**src/rtl/slt_share_arbiter.sv**
```systemverilog
`timescale 1ns/1ps
`default_nettype none
// ============================================================================
// Module   : slt_share_arbiter
// Brief    : One RV32I SLT/SLTU comparator shared by two requesters, round-robin
// Revision : 1.0 - initial release
// ============================================================================
module slt_share_arbiter (
  input  logic        clk,
  input  logic        rst,
  input  logic        req0_valid,
  output logic        req0_ready,
  input  logic [31:0] req0_in1,
  input  logic [31:0] req0_in2,
  input  logic [2:0]  req0_type,
  input  logic        req1_valid,
  output logic        req1_ready,
  input  logic [31:0] req1_in1,
  input  logic [31:0] req1_in2,
  input  logic [2:0]  req1_type,
  output logic        resp0_valid,
  input  logic        resp0_ready,
  output logic [31:0] resp0_data,
  output logic        resp1_valid,
  input  logic        resp1_ready,
  output logic [31:0] resp1_data
);

  typedef enum logic [0:0] {
    ST_IDLE = 1'b0,
    ST_RESP = 1'b1
  } state_t;

  state_t state_q, state_d;
  logic   last_grant_q, last_grant_d;
  logic   owner_q, owner_d;
  logic   result_q, result_d;
  logic   grant0, grant1;
  logic   owner_ack;

  function automatic logic slt_bit(input logic [31:0] a, input logic [31:0] b,
                                   input logic [2:0] t);
    case (t)
      3'b000:  slt_bit = $signed(a) < $signed(b);
      3'b001:  slt_bit = a < b;
      default: slt_bit = 1'b0;
    endcase
  endfunction

  // A lone requester always wins; on a tie the one not served last wins.
  always_comb begin
    grant0     = req0_valid && (!req1_valid || last_grant_q);
    grant1     = req1_valid && (!req0_valid || !last_grant_q);
    req0_ready = !rst && (state_q == ST_IDLE) && grant0;
    req1_ready = !rst && (state_q == ST_IDLE) && grant1;
    owner_ack  = owner_q ? resp1_ready : resp0_ready;
  end

  always_comb begin
    state_d      = state_q;
    last_grant_d = last_grant_q;
    owner_d      = owner_q;
    result_d     = result_q;
    case (state_q)
      ST_IDLE: begin
        if (req0_ready) begin
          state_d      = ST_RESP;
          owner_d      = 1'b0;
          last_grant_d = 1'b0;
          result_d     = slt_bit(req0_in1, req0_in2, req0_type);
        end else if (req1_ready) begin
          state_d      = ST_RESP;
          owner_d      = 1'b1;
          last_grant_d = 1'b1;
          result_d     = slt_bit(req1_in1, req1_in2, req1_type);
        end
      end
      ST_RESP: begin
        // Release takes a full cycle; no new grant in the same cycle.
        if (owner_ack) state_d = ST_IDLE;
      end
    endcase
  end

  always_ff @(posedge clk or posedge rst) begin
    if (rst) begin
      state_q      <= ST_IDLE;
      last_grant_q <= 1'b1;
      owner_q      <= 1'b0;
      result_q     <= 1'b0;
    end else begin
      state_q      <= state_d;
      last_grant_q <= last_grant_d;
      owner_q      <= owner_d;
      result_q     <= result_d;
    end
  end

  // Responses depend on flops only, so async reset clears them immediately.
  assign resp0_valid = (state_q == ST_RESP) && !owner_q;
  assign resp1_valid = (state_q == ST_RESP) && owner_q;
  assign resp0_data  = {31'b0, resp0_valid & result_q};
  assign resp1_data  = {31'b0, resp1_valid & result_q};

endmodule
`default_nettype wire
```
**config.mk**
```make
export PLATFORM = ihp-sg13g2
export DESIGN_NAME = slt_share_arbiter
export DESIGN_NICKNAME = d
export VERILOG_FILES = /design/src/rtl/slt_share_arbiter.sv
export SDC_FILE = /design/constraint.sdc
export NUM_CORES = 1
export LEC_CHECK = 0
export BUFFER_PORTS_ARGS = -buffer_cell sg13g2_buf_2
export CORE_ASPECT_RATIO = 1.25
export CORE_UTILIZATION = 32
export DETAILED_ROUTE_END_ITERATION = 10
export HOLD_SLACK_MARGIN = 0.05
export PLACE_DENSITY = 0.7
export SLEW_MARGIN = 20
export SYNTH_ARGS = -nofsm -noshare
export SYNTH_HDL_FRONTEND = slang
export SYNTH_SLANG_ARGS = --single-unit
```
**constraint.sdc**
```tcl
create_clock -name clk -period 3.3 [get_ports clk]
set_input_delay 0 -clock clk [delete_from_list [all_inputs] [get_ports clk]]
set_output_delay 0 -clock clk [all_outputs]
set_load 0.03 [all_outputs]
```
### Word-level counts from Yosys, hierarchy flattened

Index checks and enable logic that the tools add are counted.

* magnitude comparators: 4
* equal/unequal tests: 2
* mux-type cells: 11
* bitwise logic cells: 3
* reductions and logical operators: 18

Operators with widths (number)
* $lt A32 B32 Y1: 4
* $mux W1: 8
* $logic_and A1 B1 Y1: 7
* $eq A3 B1 Y1 const B: 2
* $logic_not A3 Y1: 2
* $pmux W1 S2: 3
* $logic_not A1 Y1: 5
* $and A1 B1 Y1: 2
* $logic_or A1 B1 Y1: 2
* $reduce_and A2 Y1: 1
* $reduce_bool A2 Y1: 1
* $not A1 Y1: 1

* flip-flop bits (word level): 4
* input bits: 140
* output and inout bits: 68
* logic and storage cells: 42

### Longest topological paths before layout

Gate-level depths: netlist of run 1.

* depth after elaboration: 7
* gate-level depth with buffers: 10
* mapped depth without buffers: 9

### Least setup slack after synthesis of run 1

Ideal clock, no wire load.

* path kind: flip-flop to flip-flop
* start point: register state_q
* end point: register result_q
* library setup time: 129 ps
* arrival time: 1086 ps
* required time: 3171 ps
* path slack: 2086 ps
* stages on the path, launching flop included: 10
* buffers on the path: 0
* clock period less this slack: 1214 ps
* cell sequence: dfrbpq_1 > nor2_2 > nand2_1 > nor4_1 > inv_1 > nor4_1 > o21ai_1 > nor4_1 > a221oi_1 > o21ai_1

* word-level cells in the longest chain between the ends: 5
* elaborated cells between the ends (all ways): 7
* classes of those cells: 1 x mux; 1 x bitwise; 5 x reduce/logical

RTL lines
* start: declaration: line 34 `state_t state_q, state_d;`
* start signal: assignment: line 92 `state_q <= state_d;`
* $not A1 Y1 (no source line) (*)
* $logic_and A1 B1 Y1: line 54, 55
* $logic_and A1 B1 Y1, on equally long branches: line 54, 55
* $reduce_bool A2 Y1 (no source line)
* $reduce_and A2 Y1 (no source line)
* end signal: assignment: line 95 `result_q <= result_d;`
* end: declaration: line 37 `logic result_q, result_d;`

Every way passes the cells marked *; elsewhere a longest branch is shown, timed or not.
A chain may end at the register's enable or synchronous reset.

### Worst setup path after layout of run 1

Same ends and word-level chain as after synthesis.

==> results of run 1 <==
==> through the flow <==
stage / hold WS, ns / instances / power [uW]
after floorplan: 0.129 / 512 / 305
after global placement: 0.229 / 594 / 398
after detailed placement: 0.231 / 594 / 404
after CTS: 0.0694 / 597 / 452
after global routing: 0.0778 / 597 / 492
final: 0.0768 / 597 / 455
==> sequential cells by signal (all words and copies together) (netlist names) <==
signal and cells:
last_grant_q 1, owner_q 1, result_q 1, state_q 1
==> cells by family (layout without fill, tap and decap cells) <==
logic type,count (synthesis),count (layout)
flip-flops,4,4
AND/OR/NAND/NOR,197,197
XOR/XNOR,31,31
multiplexers,1,1
buffers and inverters,116,201
other,1,62
AO/OA/AOI/OAI,101,101
==> critical path: cells and delay by family, from the launching register on <==
kind	cells	cell delay, ns
AOI/OAI and AO/OA	3	0.26
buffers and inverters	1	0.07
DFF	1	0.18
and+or+nand+nor	5	0.81
==> final timing paths <==
kind / depth (start not counted) / slack (ns) / end / start
max: 9 / 1.85 / result_q / state_q
min: 3 / 0.08 / state_q / resp1_ready
max reg2reg: 9 / 1.85 / result_q / state_q
min reg2reg: 1 / 0.31 / last_grant_q / last_grant_q
max in group asynchronous: 2 / 3.13 / state_q / rst
min in group asynchronous: 2 / 0.15 / last_grant_q / rst
==> synth_stat cells (all sizes together) <==
cell     n  area [um^2]
buf     63          474
nand2b  52          477
and2    12          111
nand2   26          189
or2      4         36.3
and4     1         14.5
nor2    22          163
nor4    16          207
inv     53          288
and3     1         12.7
o21ai   41          372
xor2    18          261
nand3b   4         50.8
tielo    1         7.26
nor2b   28          254
a21oi   28          254
a21o     3         38.1
dfrbpq   4          196
nor3     6         68.9
mux2     1         18.1
xnor2   13          189
a22oi   14          152
nand4   10          109
a221oi  15          218
nand3   15          136
==> metal layers <==
metal   vias up  track usage
Metal5        -            0
Metal4        0            0
Metal3       50        0.118
Metal2     1271        0.200
Metal1     1699            -
==> power by group <==
part,total (uW),internal (uW),switching [uW]
combinational,305,126,179
clock,46.3,33.0,13.0
sequential,103,93.1,10.0
==> layout make-up <==
class / instances / area, um^2 / area share
clock buffers: 3 / 43.5 / 0.00774
inverters: 53 / 288 / 0.0513
multi-input cells: 330 / 3330 / 0.592
flip-flops and latches: 4 / 196 / 0.0348
tie cells: 62 / 450 / 0.0800
repair buffers: 145 / 1320 / 0.234
==> results.md, run 1 <==
Power:
- The leakage power of the design is 0.466 uW.
- For this design the ratio of total power to cell area is 80.8 nW/um^2.
- The worst-case IR drop observed on VDD is 0.000709 V.

Timing:
- Timing would allow up to 688 MHz.
- Setup repair after global routing left no endpoint under its margin.
- Clock skew on the completed layout was measured at 0.00217 ns.
- The post-route fraction of the period consumed by the critical path is 0.440.
- The pin slew with the least headroom to its limit is 0.256 ns.
- The final setup slack of the worst path is 1.85 ns.
- The setup TNS is 0 ns.
- The final hold violation count is 0.
- In this run the tightest slew margin relative to its limit is 0.898.
- The routed design could run at a clock period as short as 1.45 ns.
- Setup violations remaining at the end of the flow were counted as 0.
- The max-slew violation count came to 0.
- The max-fanout violation count is 0.

Critical path:
- The worst setup path is launched from a register.
- The signal on the critical path passes through nor2_2, nand2_1, nor4_1, inv_1, nor4_1, o21ai_1, nor4_1, a221oi_1, o21ai_1.
- The worst setup path is captured at a register.
- For the worst setup path, the data arrival time is 1.48 ns.
- The data required time at the worst endpoint is 3.33 ns.
- The largest single stage delay on the critical path is 0.25 ns.
- The slowest stage of the critical path belongs to the cell nor4_1.
- Along the worst path, the maximum fanout reaches 4.
- In this design, the critical path's most frequently occurring cell is nor4_1.
- The category of the most critical setup path is register to register.

Floorplanning:
- The overall die height is 165 um.
- The design received a total of 0 well taps at floorplan.
- The initial cell density of the core is 0.334.
- Pin placement for this block handled 208 I/O pins.
- The total number of placement rows is 33.
- The die is 139 um wide.
- The area of the die is 22800 um^2.
- The core region is 12900 um^2.

Cells and area:
- Leaving out fill and tap cells, the most frequent cells in the layout are buf_2 (145), tielo (62), inv_1 (53).
- The final design area excluding fillers is 5620 um^2.
- The final layout contains 739 nets.
- The layout has 883 filler cells.
- The end-of-flow core utilization is 0.437.
- The number of antenna diodes in the final layout is 0.
- The commonest non-fill, non-tap cell in the layout is buf_2.
- The area growth from synthesis to final layout is 30.9%.
- The layout cell share with drive strength beyond 1 is 0.261.

Yosys:
- The xor and xnor area share after synthesis is 0.105.
- After synthesis, the share of cell area in mux cells is 0.00422.
- The synthesized instance count is 451.
- For this run, the register share of the synthesized area comes to 0.0456.
- The warning count from the yosys run is 1.
- The number of distinct library cells after synthesis is 31.
- The combinational family with the most area after synthesis is simple AND/OR/NAND/NOR gates.
- The complex-gate fraction of the synthesized area came to 0.241.
- The average cell area after synthesis is 9.53 um^2.
- The synthesized design contains 4 register bits.
- In this run the cell area of the synthesized design comes to 4300 um^2.
- The fraction of the mapped netlist area in simple logic gates is 0.426.

GRT:
- The overall track demand over capacity in global routing is 0.0766.
- The via count of the first global-routing pass is 3095.
- The initial antenna violation count was 0.
- The first global-routing pass estimated 20000 um of wire.
- The total congestion overflow is 0.
- The pin count of the biggest net entering global routing is 7.

CTS:
- The number of H-tree levels is 1.
- The number of gates resized after CTS was 0.
- No sink is reached through more buffers than the 2 on the longest clock path.
- In this run the post-CTS setup repair buffer count came out at 0.
- The register clock-pin slew on the reported worst setup and hold paths is 0.03 ns.
- The total clock sinks is 4.
- The tree is rooted in a buf_4.
- The clock latency on the worst-skew pair is 0.15 ns.
- The number of clock buffers added by TritonCTS is 3.
- TritonCTS built the clock tree.
- The count of hold-fix buffers inserted at cts is 0.

Route:
- Wire segments on Metal4 add up to 206 um in the final route.
- The number of remaining DRC errors is 0.
- The detailed-route via count is 3020.
- Routed signal wires occupy layers up through Metal4.
- Dividing the detail-routed wire length by the instance count gives 22.5 um.
- After detailed routing, the total wire length is 13500 um.
- The detailed router finished its first iteration with 145 violations.
- The remaining antenna violation count after routing is 0.
- After detailed routing, the wire length on Metal2 is 7620 um.
- The wire length on Metal3 is 5640 um.
- The first-pass detailed-route iteration total is 4.
- In the routed layout, each cell is associated on average with a via count of 5.06.

Place:
- Summed over all nets, the half-perimeter wirelength after detailed placement is 12400 um.
- The setup slack at placement is 1.82 ns.
- Once placement finished, the instance area stood at 5580 um^2.
- The number of buffer cells added on primary ports is 145.
- Routability-driven placement finished with a final weighted congestion of 0.599.

Min path:
- The classification of the worst-slack hold path is input port to register.

Run:
- The max-cap violation count is 0.

Outcome:
- The flow ran to the end, and the final reports show no timing, DRC or antenna violations.
Note: power is estimated with default switching activity, not from simulation.
==> inputs of run 2 (changes only) <==
==> constraint.sdc (replaced) <==
create_clock -name clk -period 1.52 [get_ports clk]
set_input_delay 0 -clock clk [delete_from_list [all_inputs] [get_ports clk]]
set_output_delay 0 -clock clk [all_outputs]
set_load 0.03 [all_outputs]
==> results.md, run 2 (synthesized netlist as in run 1, its figures left out) <==
Outcome:
- The flow ran to the end, and the final reports show no timing, DRC or antenna violations.

Route:
- After the first detailed-routing iteration, the DRC count stood at 188.
- The first-pass detailed-route iteration total is 4.
- Dividing the detail-routed via count by the number of cells gives 5.12.
- After detailed routing, the average wire length per cell comes to 22.5 um.
- The remaining antenna violation count after routing is 0.
- The number of remaining DRC errors is 0.
- For this block, the routed nets add up to 13500 um of wire.
- The detailed-route via count is 3067.

Floorplanning:
- The area of the die is 22800 um^2.
- The inserted tap cell count is 0.
- The core region is 12900 um^2.
- The overall die height is 165 um.
- The floorplan step set the die width to 139 um.
- The total number of placement rows is 33.
- The initial cell density of the core is 0.334.
- 208 I/O pins were placed.

Critical path:
- The nature of the critical path endpoint is a register.
- The worst register-to-register path has a depth of 9.
- STA classifies the critical path startpoint as a register.
- Data on the critical path is required at its endpoint by 1.55 ns.
- The critical path arrival is 1.39 ns.
- The worst setup path is of the register to register kind.
- Along the worst path, the maximum fanout reaches 4.

Power:
- Power comes to 992 uW.
- VDD sags by at most 0.00256 V.
- The analysis attributes to cell leakage a power of 0.470 uW.
- The total power divided by cell area is 175 nW/um^2.

Place:
- At the end of routability-driven placement, the weighted congestion stood at 0.618.
- The area after detailed placement is 5600 um^2.
- The cell count after placement is 596.
- Detailed placement finished with a half-perimeter wire length of 12400 um.
- The number of buffer cells added on primary ports is 145.

Timing:
- The max-fanout violation count is 0.
- The highest achievable clock rate is 731 MHz.
- Setup repair after global routing left no endpoint under its margin.
- The final hold violation count is 0.
- The worst slack on hold paths is 0.0788 ns.
- Dividing the final minimum period by the clock period gives 0.900.
- The max-slew violation count is 0.
- The pin slew with the least headroom to its limit is 0.221 ns.
- The routed design could run at a clock period as short as 1.37 ns.
- After routing, the total negative slack on setup checks comes to 0 ns.
- The clock arrives with 0.00266 ns of skew.
- The remaining max-slew budget at the tightest pin is 0.912.
- Setup violations remaining at the end of the flow were counted as 0.

Cells and area:
- Leaving out fill and tap cells, the most frequent cells in the layout are buf_2 (145), tielo (62), inv_1 (53).
- Counting the fill cells in the layout gives 870.
- The area growth from synthesis to final layout is 31.8%.
- The number of antenna repair diodes is 0.
- At the end of the flow, the number of nets in the layout was 741.
- The final design area excluding fillers is 5660 um^2.
- The number of standard cells in the final layout excluding fillers is 599.
- The commonest non-fill, non-tap cell in the layout is buf_2.
- The layout cell share with drive strength beyond 1 is 0.264.

CTS:
- The maximum buffer depth of the clock tree is 2.
- CTS built an H-tree with a depth of 1.
- The number of hold buffers added after CTS was 0.
- Clock-pin slew was measured on the worst setup and hold paths at 0.03 ns.
- The post-CTS setup buffer count is 0.
- The CTS buffer count is 3.
- The total clock sinks is 4.
- The TritonCTS clock tree is done.
- The clock root buffer master is buf_4.
- The clock latency on the worst-skew pair is 0.15 ns.

Run:
- Across the run, the number of max-cap violations was 0.

GRT:
- The via count of the first global-routing pass was 2997.
- The total congestion overflow is 0.
- The first global-routing pass estimated 19400 um of wire.
- The initial antenna violation count came to 0.
- The pin count of the biggest net entering global routing is 7.
- The overall track demand over capacity in global routing is 0.0746.

Min path:
- Along the worst hold path, the cell count comes to 3.
- The min-delay analysis places its worst path in the category input port to register.
run 2: cell types whose count changed in the layout (fill, tap and decap cells not counted):
cell,change
buf_1,+2
nor4_1,-2
nor4_2,+2
run 2: power breakdown:
part	internal, uW	total (uW)	switching (uW)
registers	202	225	22.7
clock network	71.6	100	28.3
logic	275	667	393
total	548	992	444
run 2: repair_timing:
item,in CTS,in global routing
resized for setup,0,2
endpoints found under the hold margin,0,0
endpoints found under the setup margin,0,1
run 2: layout make-up:
| cell class | instances | area (um^2) | area share |
|---|---|---|---|
| Clock buffer | 3 | 43.5 | 0.00769 |
| Inverter | 53 | 288 | 0.0510 |
| Multi-Input combinational cell | 330 | 3350 | 0.592 |
| Timing Repair Buffer | 147 | 1330 | 0.235 |
| Sequential cell | 4 | 196 | 0.0346 |
| Tie cell | 62 | 450 | 0.0795 |
run 2: worst paths after layout:
path                               from            to  slack, ns
setup / recovery                state_q      result_q       0.15
hold / removal              resp1_ready       state_q       0.08
setup reg to reg                state_q      result_q       0.15
hold reg to reg            last_grant_q  last_grant_q       0.31
max in group asynchronous           rst       state_q       1.35
min in group asynchronous           rst  last_grant_q       0.15
run 2: critical path: stages (launching register included):
cell      delay, ns
dfrbpq_1       0.18
nor2_2         0.09
nand2_1        0.12
nor4_2         0.18
inv_1          0.07
nor4_2         0.17
o21ai_1        0.07
nor4_1         0.17
a221oi_1       0.13
o21ai_1        0.06
run 2: routing by layer:
| layer | track usage | wire length, um |
|---|---|---|
| Metal4 | 0.00126 | 288 |
| Metal3 | 0.114 | 5720 |
| Metal5 | 0 | 0 |
| Metal2 | 0.194 | 7490 |
run 2: per-stage QoR:
stage / util / setup WS [ns]
floorplan: - / 0.306
global placement: 0.435 / 0.0370
detailed placement: 0.435 / 0.0267
CTS: 0.438 / 0.0189
global route: 0.440 / 0.0202
finish: 0.440 / 0.152
==> inputs of run 3 (changes only) <==
--- a/config.mk
+++ b/config.mk
@@ -5,12 +5,12 @@
 export SDC_FILE = /design/constraint.sdc
 export NUM_CORES = 1
 export LEC_CHECK = 0
-export BUFFER_PORTS_ARGS = -buffer_cell sg13g2_buf_2
 export CORE_ASPECT_RATIO = 1.25
 export CORE_UTILIZATION = 32
 export DETAILED_ROUTE_END_ITERATION = 10
+export DONT_BUFFER_PORTS = 1
 export HOLD_SLACK_MARGIN = 0.05
-export PLACE_DENSITY = 0.7
+export PLACE_DENSITY = 0.51
 export SLEW_MARGIN = 20
 export SYNTH_ARGS = -nofsm -noshare
 export SYNTH_HDL_FRONTEND = slang
==> results.md, run 3 (synthesized netlist as in run 1, its figures left out) <==
CTS:
- The maximum buffer depth of the clock tree is 2.
- The later pin in the worst-skew pair is clocked with a latency of 0.15 ns.
- CTS saw 4 sinks.
- The post-CTS setup buffer count is 0.
- TritonCTS built the clock tree.
- TritonCTS created 3 clock buffers.
- The number of H-tree levels is 1.
- The register clock-pin slew on the reported worst setup and hold paths is 0.03 ns.
- The tree is rooted in a buf_4.

GRT:
- The via count of the first global-routing pass was 2596.
- The overall track demand over capacity in global routing is 0.0694.
- The initial antenna violation count came to 0.
- The total congestion overflow is 0.
- The global-route wire length before repair is 17900 um.
- Entering global routing, the biggest net connects 7 pins.

Route:
- The pre-antenna-repair detailed-routing pass consisted of 4 iterations.
- The number of remaining DRC errors is 0.
- The wire length on Metal3 is 5220 um.
- The detailed router's first-iteration violation count is 71.
- The routed design uses 120 um of Metal4 wire.
- Once detail routing completed, the nets flagged for antenna violations numbered 0.
- Dividing the detail-routed wire length by the instance count gives 26.5 um.
- The detailed-route via count is 2560.
- In the final routing, the length of wire on Metal2 measures 6910 um.
- After detailed routing, the number of vias per cell comes to 5.53.
- For this block, the routed nets add up to 12300 um of wire.

Power:
- The sequential group share of total power is 0.262.
- In this run the power density over the cells is 189 nW/um^2.
- The total net switching power is 362 uW.
- Of the total power, the clock network draws 0.118.
- The total internal power is 485 uW.
- The maximum vdd ir drop is 0.00165 V.
- The logic gate share of total power is 0.619.
- Of the total power, the share spent switching nets is 0.427.
- In this run the static leakage power is 0.528 uW.

Floorplanning:
- The die covers 22800 um^2.
- For this configuration, the core starts out at a cell density of 0.334.
- The total number of placement rows is 33.
- The total area inside the core boundary comes to 12900 um^2.
- In this run the count of I/O pins placed on the die edge is 208.
- The flow inserted 0 tap cells.
- The chip width is 139 um.
- The overall die height is 165 um.

Cells and area:
- Leaving out fill and tap cells, the most frequent cell in the layout is tielo.
- The layout cell share with drive strength beyond 1 is 0.0259.
- After the last flow step, the layout net total stands at 605.
- The area growth from synthesis to final layout is 4.52%.
- The library cells used most frequently in the layout, excluding fill and tap cells, are tielo (62), inv_1 (53), nand2b_1 (51).
- At the end of the flow the core is filled with cells to 0.349.
- The number of antenna repair diodes is 0.

Min path:
- The start point of the worst min-delay path is req1_in1[31].
- The classification of the worst-slack hold path is input port to register.

Timing:
- The number of setup violations in the final report is 0.
- Setup repair after global routing left no endpoint under its margin.
- The max-fanout violation count was 0.
- The worst pin sits at a relative slew slack of 0.850.
- The final hold violation count is 0.
- The time the final worst path needs with I/O delays and setup is 1.34 ns.
- Of the available clock period, the critical path in the final layout requires 0.879.
- The setup TNS is 0 ns.
- The worst clock skew on the final layout is 0.000889 ns.
- For the pin with the worst max-slew slack, the measured transition is 0.375 ns.
- Timing would allow up to 748 MHz.
- The final setup slack of the worst path is 0.184 ns.
- The max-slew violation count is 0.
- The worst slack on hold paths is 0.0711 ns.

Place:
- The final HPWL from detailed placement is 11200 um.
- At the end of routability-driven placement, the weighted congestion stood at 0.583.
- The setup slack at placement is 0.110 ns.
- Port buffering added 0 buffers.

Critical path:
- STA puts the critical path data required time at 1.55 ns.
- The nature of the critical path endpoint is a register.
- The startpoint of the lowest-slack register-to-register path is owner_q.
- The highest net fanout along the worst path is 3.
- The category of the most critical setup path is register to register.
- The type of element launching the critical path is a register.
- The critical path arrival is 1.37 ns.
- The setup slack of the most critical reg-to-reg path is 0.18 ns.
- The timing startpoint of the critical path is owner_q.

Outcome:
- The run finished with clean final reports.

Run:
- Across the run, the number of max-cap violations was 0.
-- run 3: cell types whose count changed in the layout (fill, tap and decap cells not counted) --
cell	change
buf_1	-1
dlygate4sd3_1	+10
buf_2	-145
nor4_2	-1
nor4_1	+1
-- run 3: through the flow --
stage | total power, uW | area [um^2] | cells
finish | 847 | 4490 | 463
global route | 923 | 4490 | 463
CTS | 841 | 4480 | 463
detailed placement | 694 | 4270 | 450
global placement | 690 | 4270 | 450
floorplan | 662 | 4740 | 512
-- run 3: final timing paths --
path | to | depth (start not counted)
hold reg to reg | owner_q | 2
setup reg to reg | state_q | 4
max in group asynchronous | owner_q | 2
min in group asynchronous | last_grant_q | 2
hold / removal | result_q | 3
setup / recovery | state_q | 4
-- run 3: final cells by class --
| type | instances | area, um^2 |
|---|---|---|
| fillers | 917 | 8380 |
| multi-input cells | 330 | 3340 |
| tie cells | 62 | 450 |
| inverters | 53 | 288 |
| flip-flops and latches | 4 | 196 |
| repair buffers | 11 | 171 |
| clock buffers | 3 | 43.5 |
-- run 3: power groups by stage --
| stage | logic (uW) | registers [uW] | clock network [uW] |
|---|---|---|---|
| final | 525 | 222 | 100 |
| after global routing | 584 | 228 | 110 |
| after CTS | 518 | 222 | 101 |
| after detailed placement | 470 | 223 | 0 |
| after global placement | 467 | 222 | 0 |
| after floorplan | 443 | 219 | 0 |
-- run 3: repair_timing --
item	in CTS	in global routing
endpoints found under the setup margin	0	1
hold buffers	10	0
hold endpoints to repair	8	0
gates resized for setup	0	1
-- run 3: critical path: stages (launching register included) --
cell and delay (ns):
dfrbpq_1 0.20, mux2_1 0.16, dlygate4sd3_1 0.38, o21ai_1 0.09
dlygate4sd3_1 0.39
-- run 3: per-layer routing --
layer,track usage,vias to the layer above,part of all wire
Metal5,0,-,0
Metal4,0,0,0.0098
Metal3,0.109,22,0.43
Metal2,0.178,1107,0.56
Metal1,-,1431,-
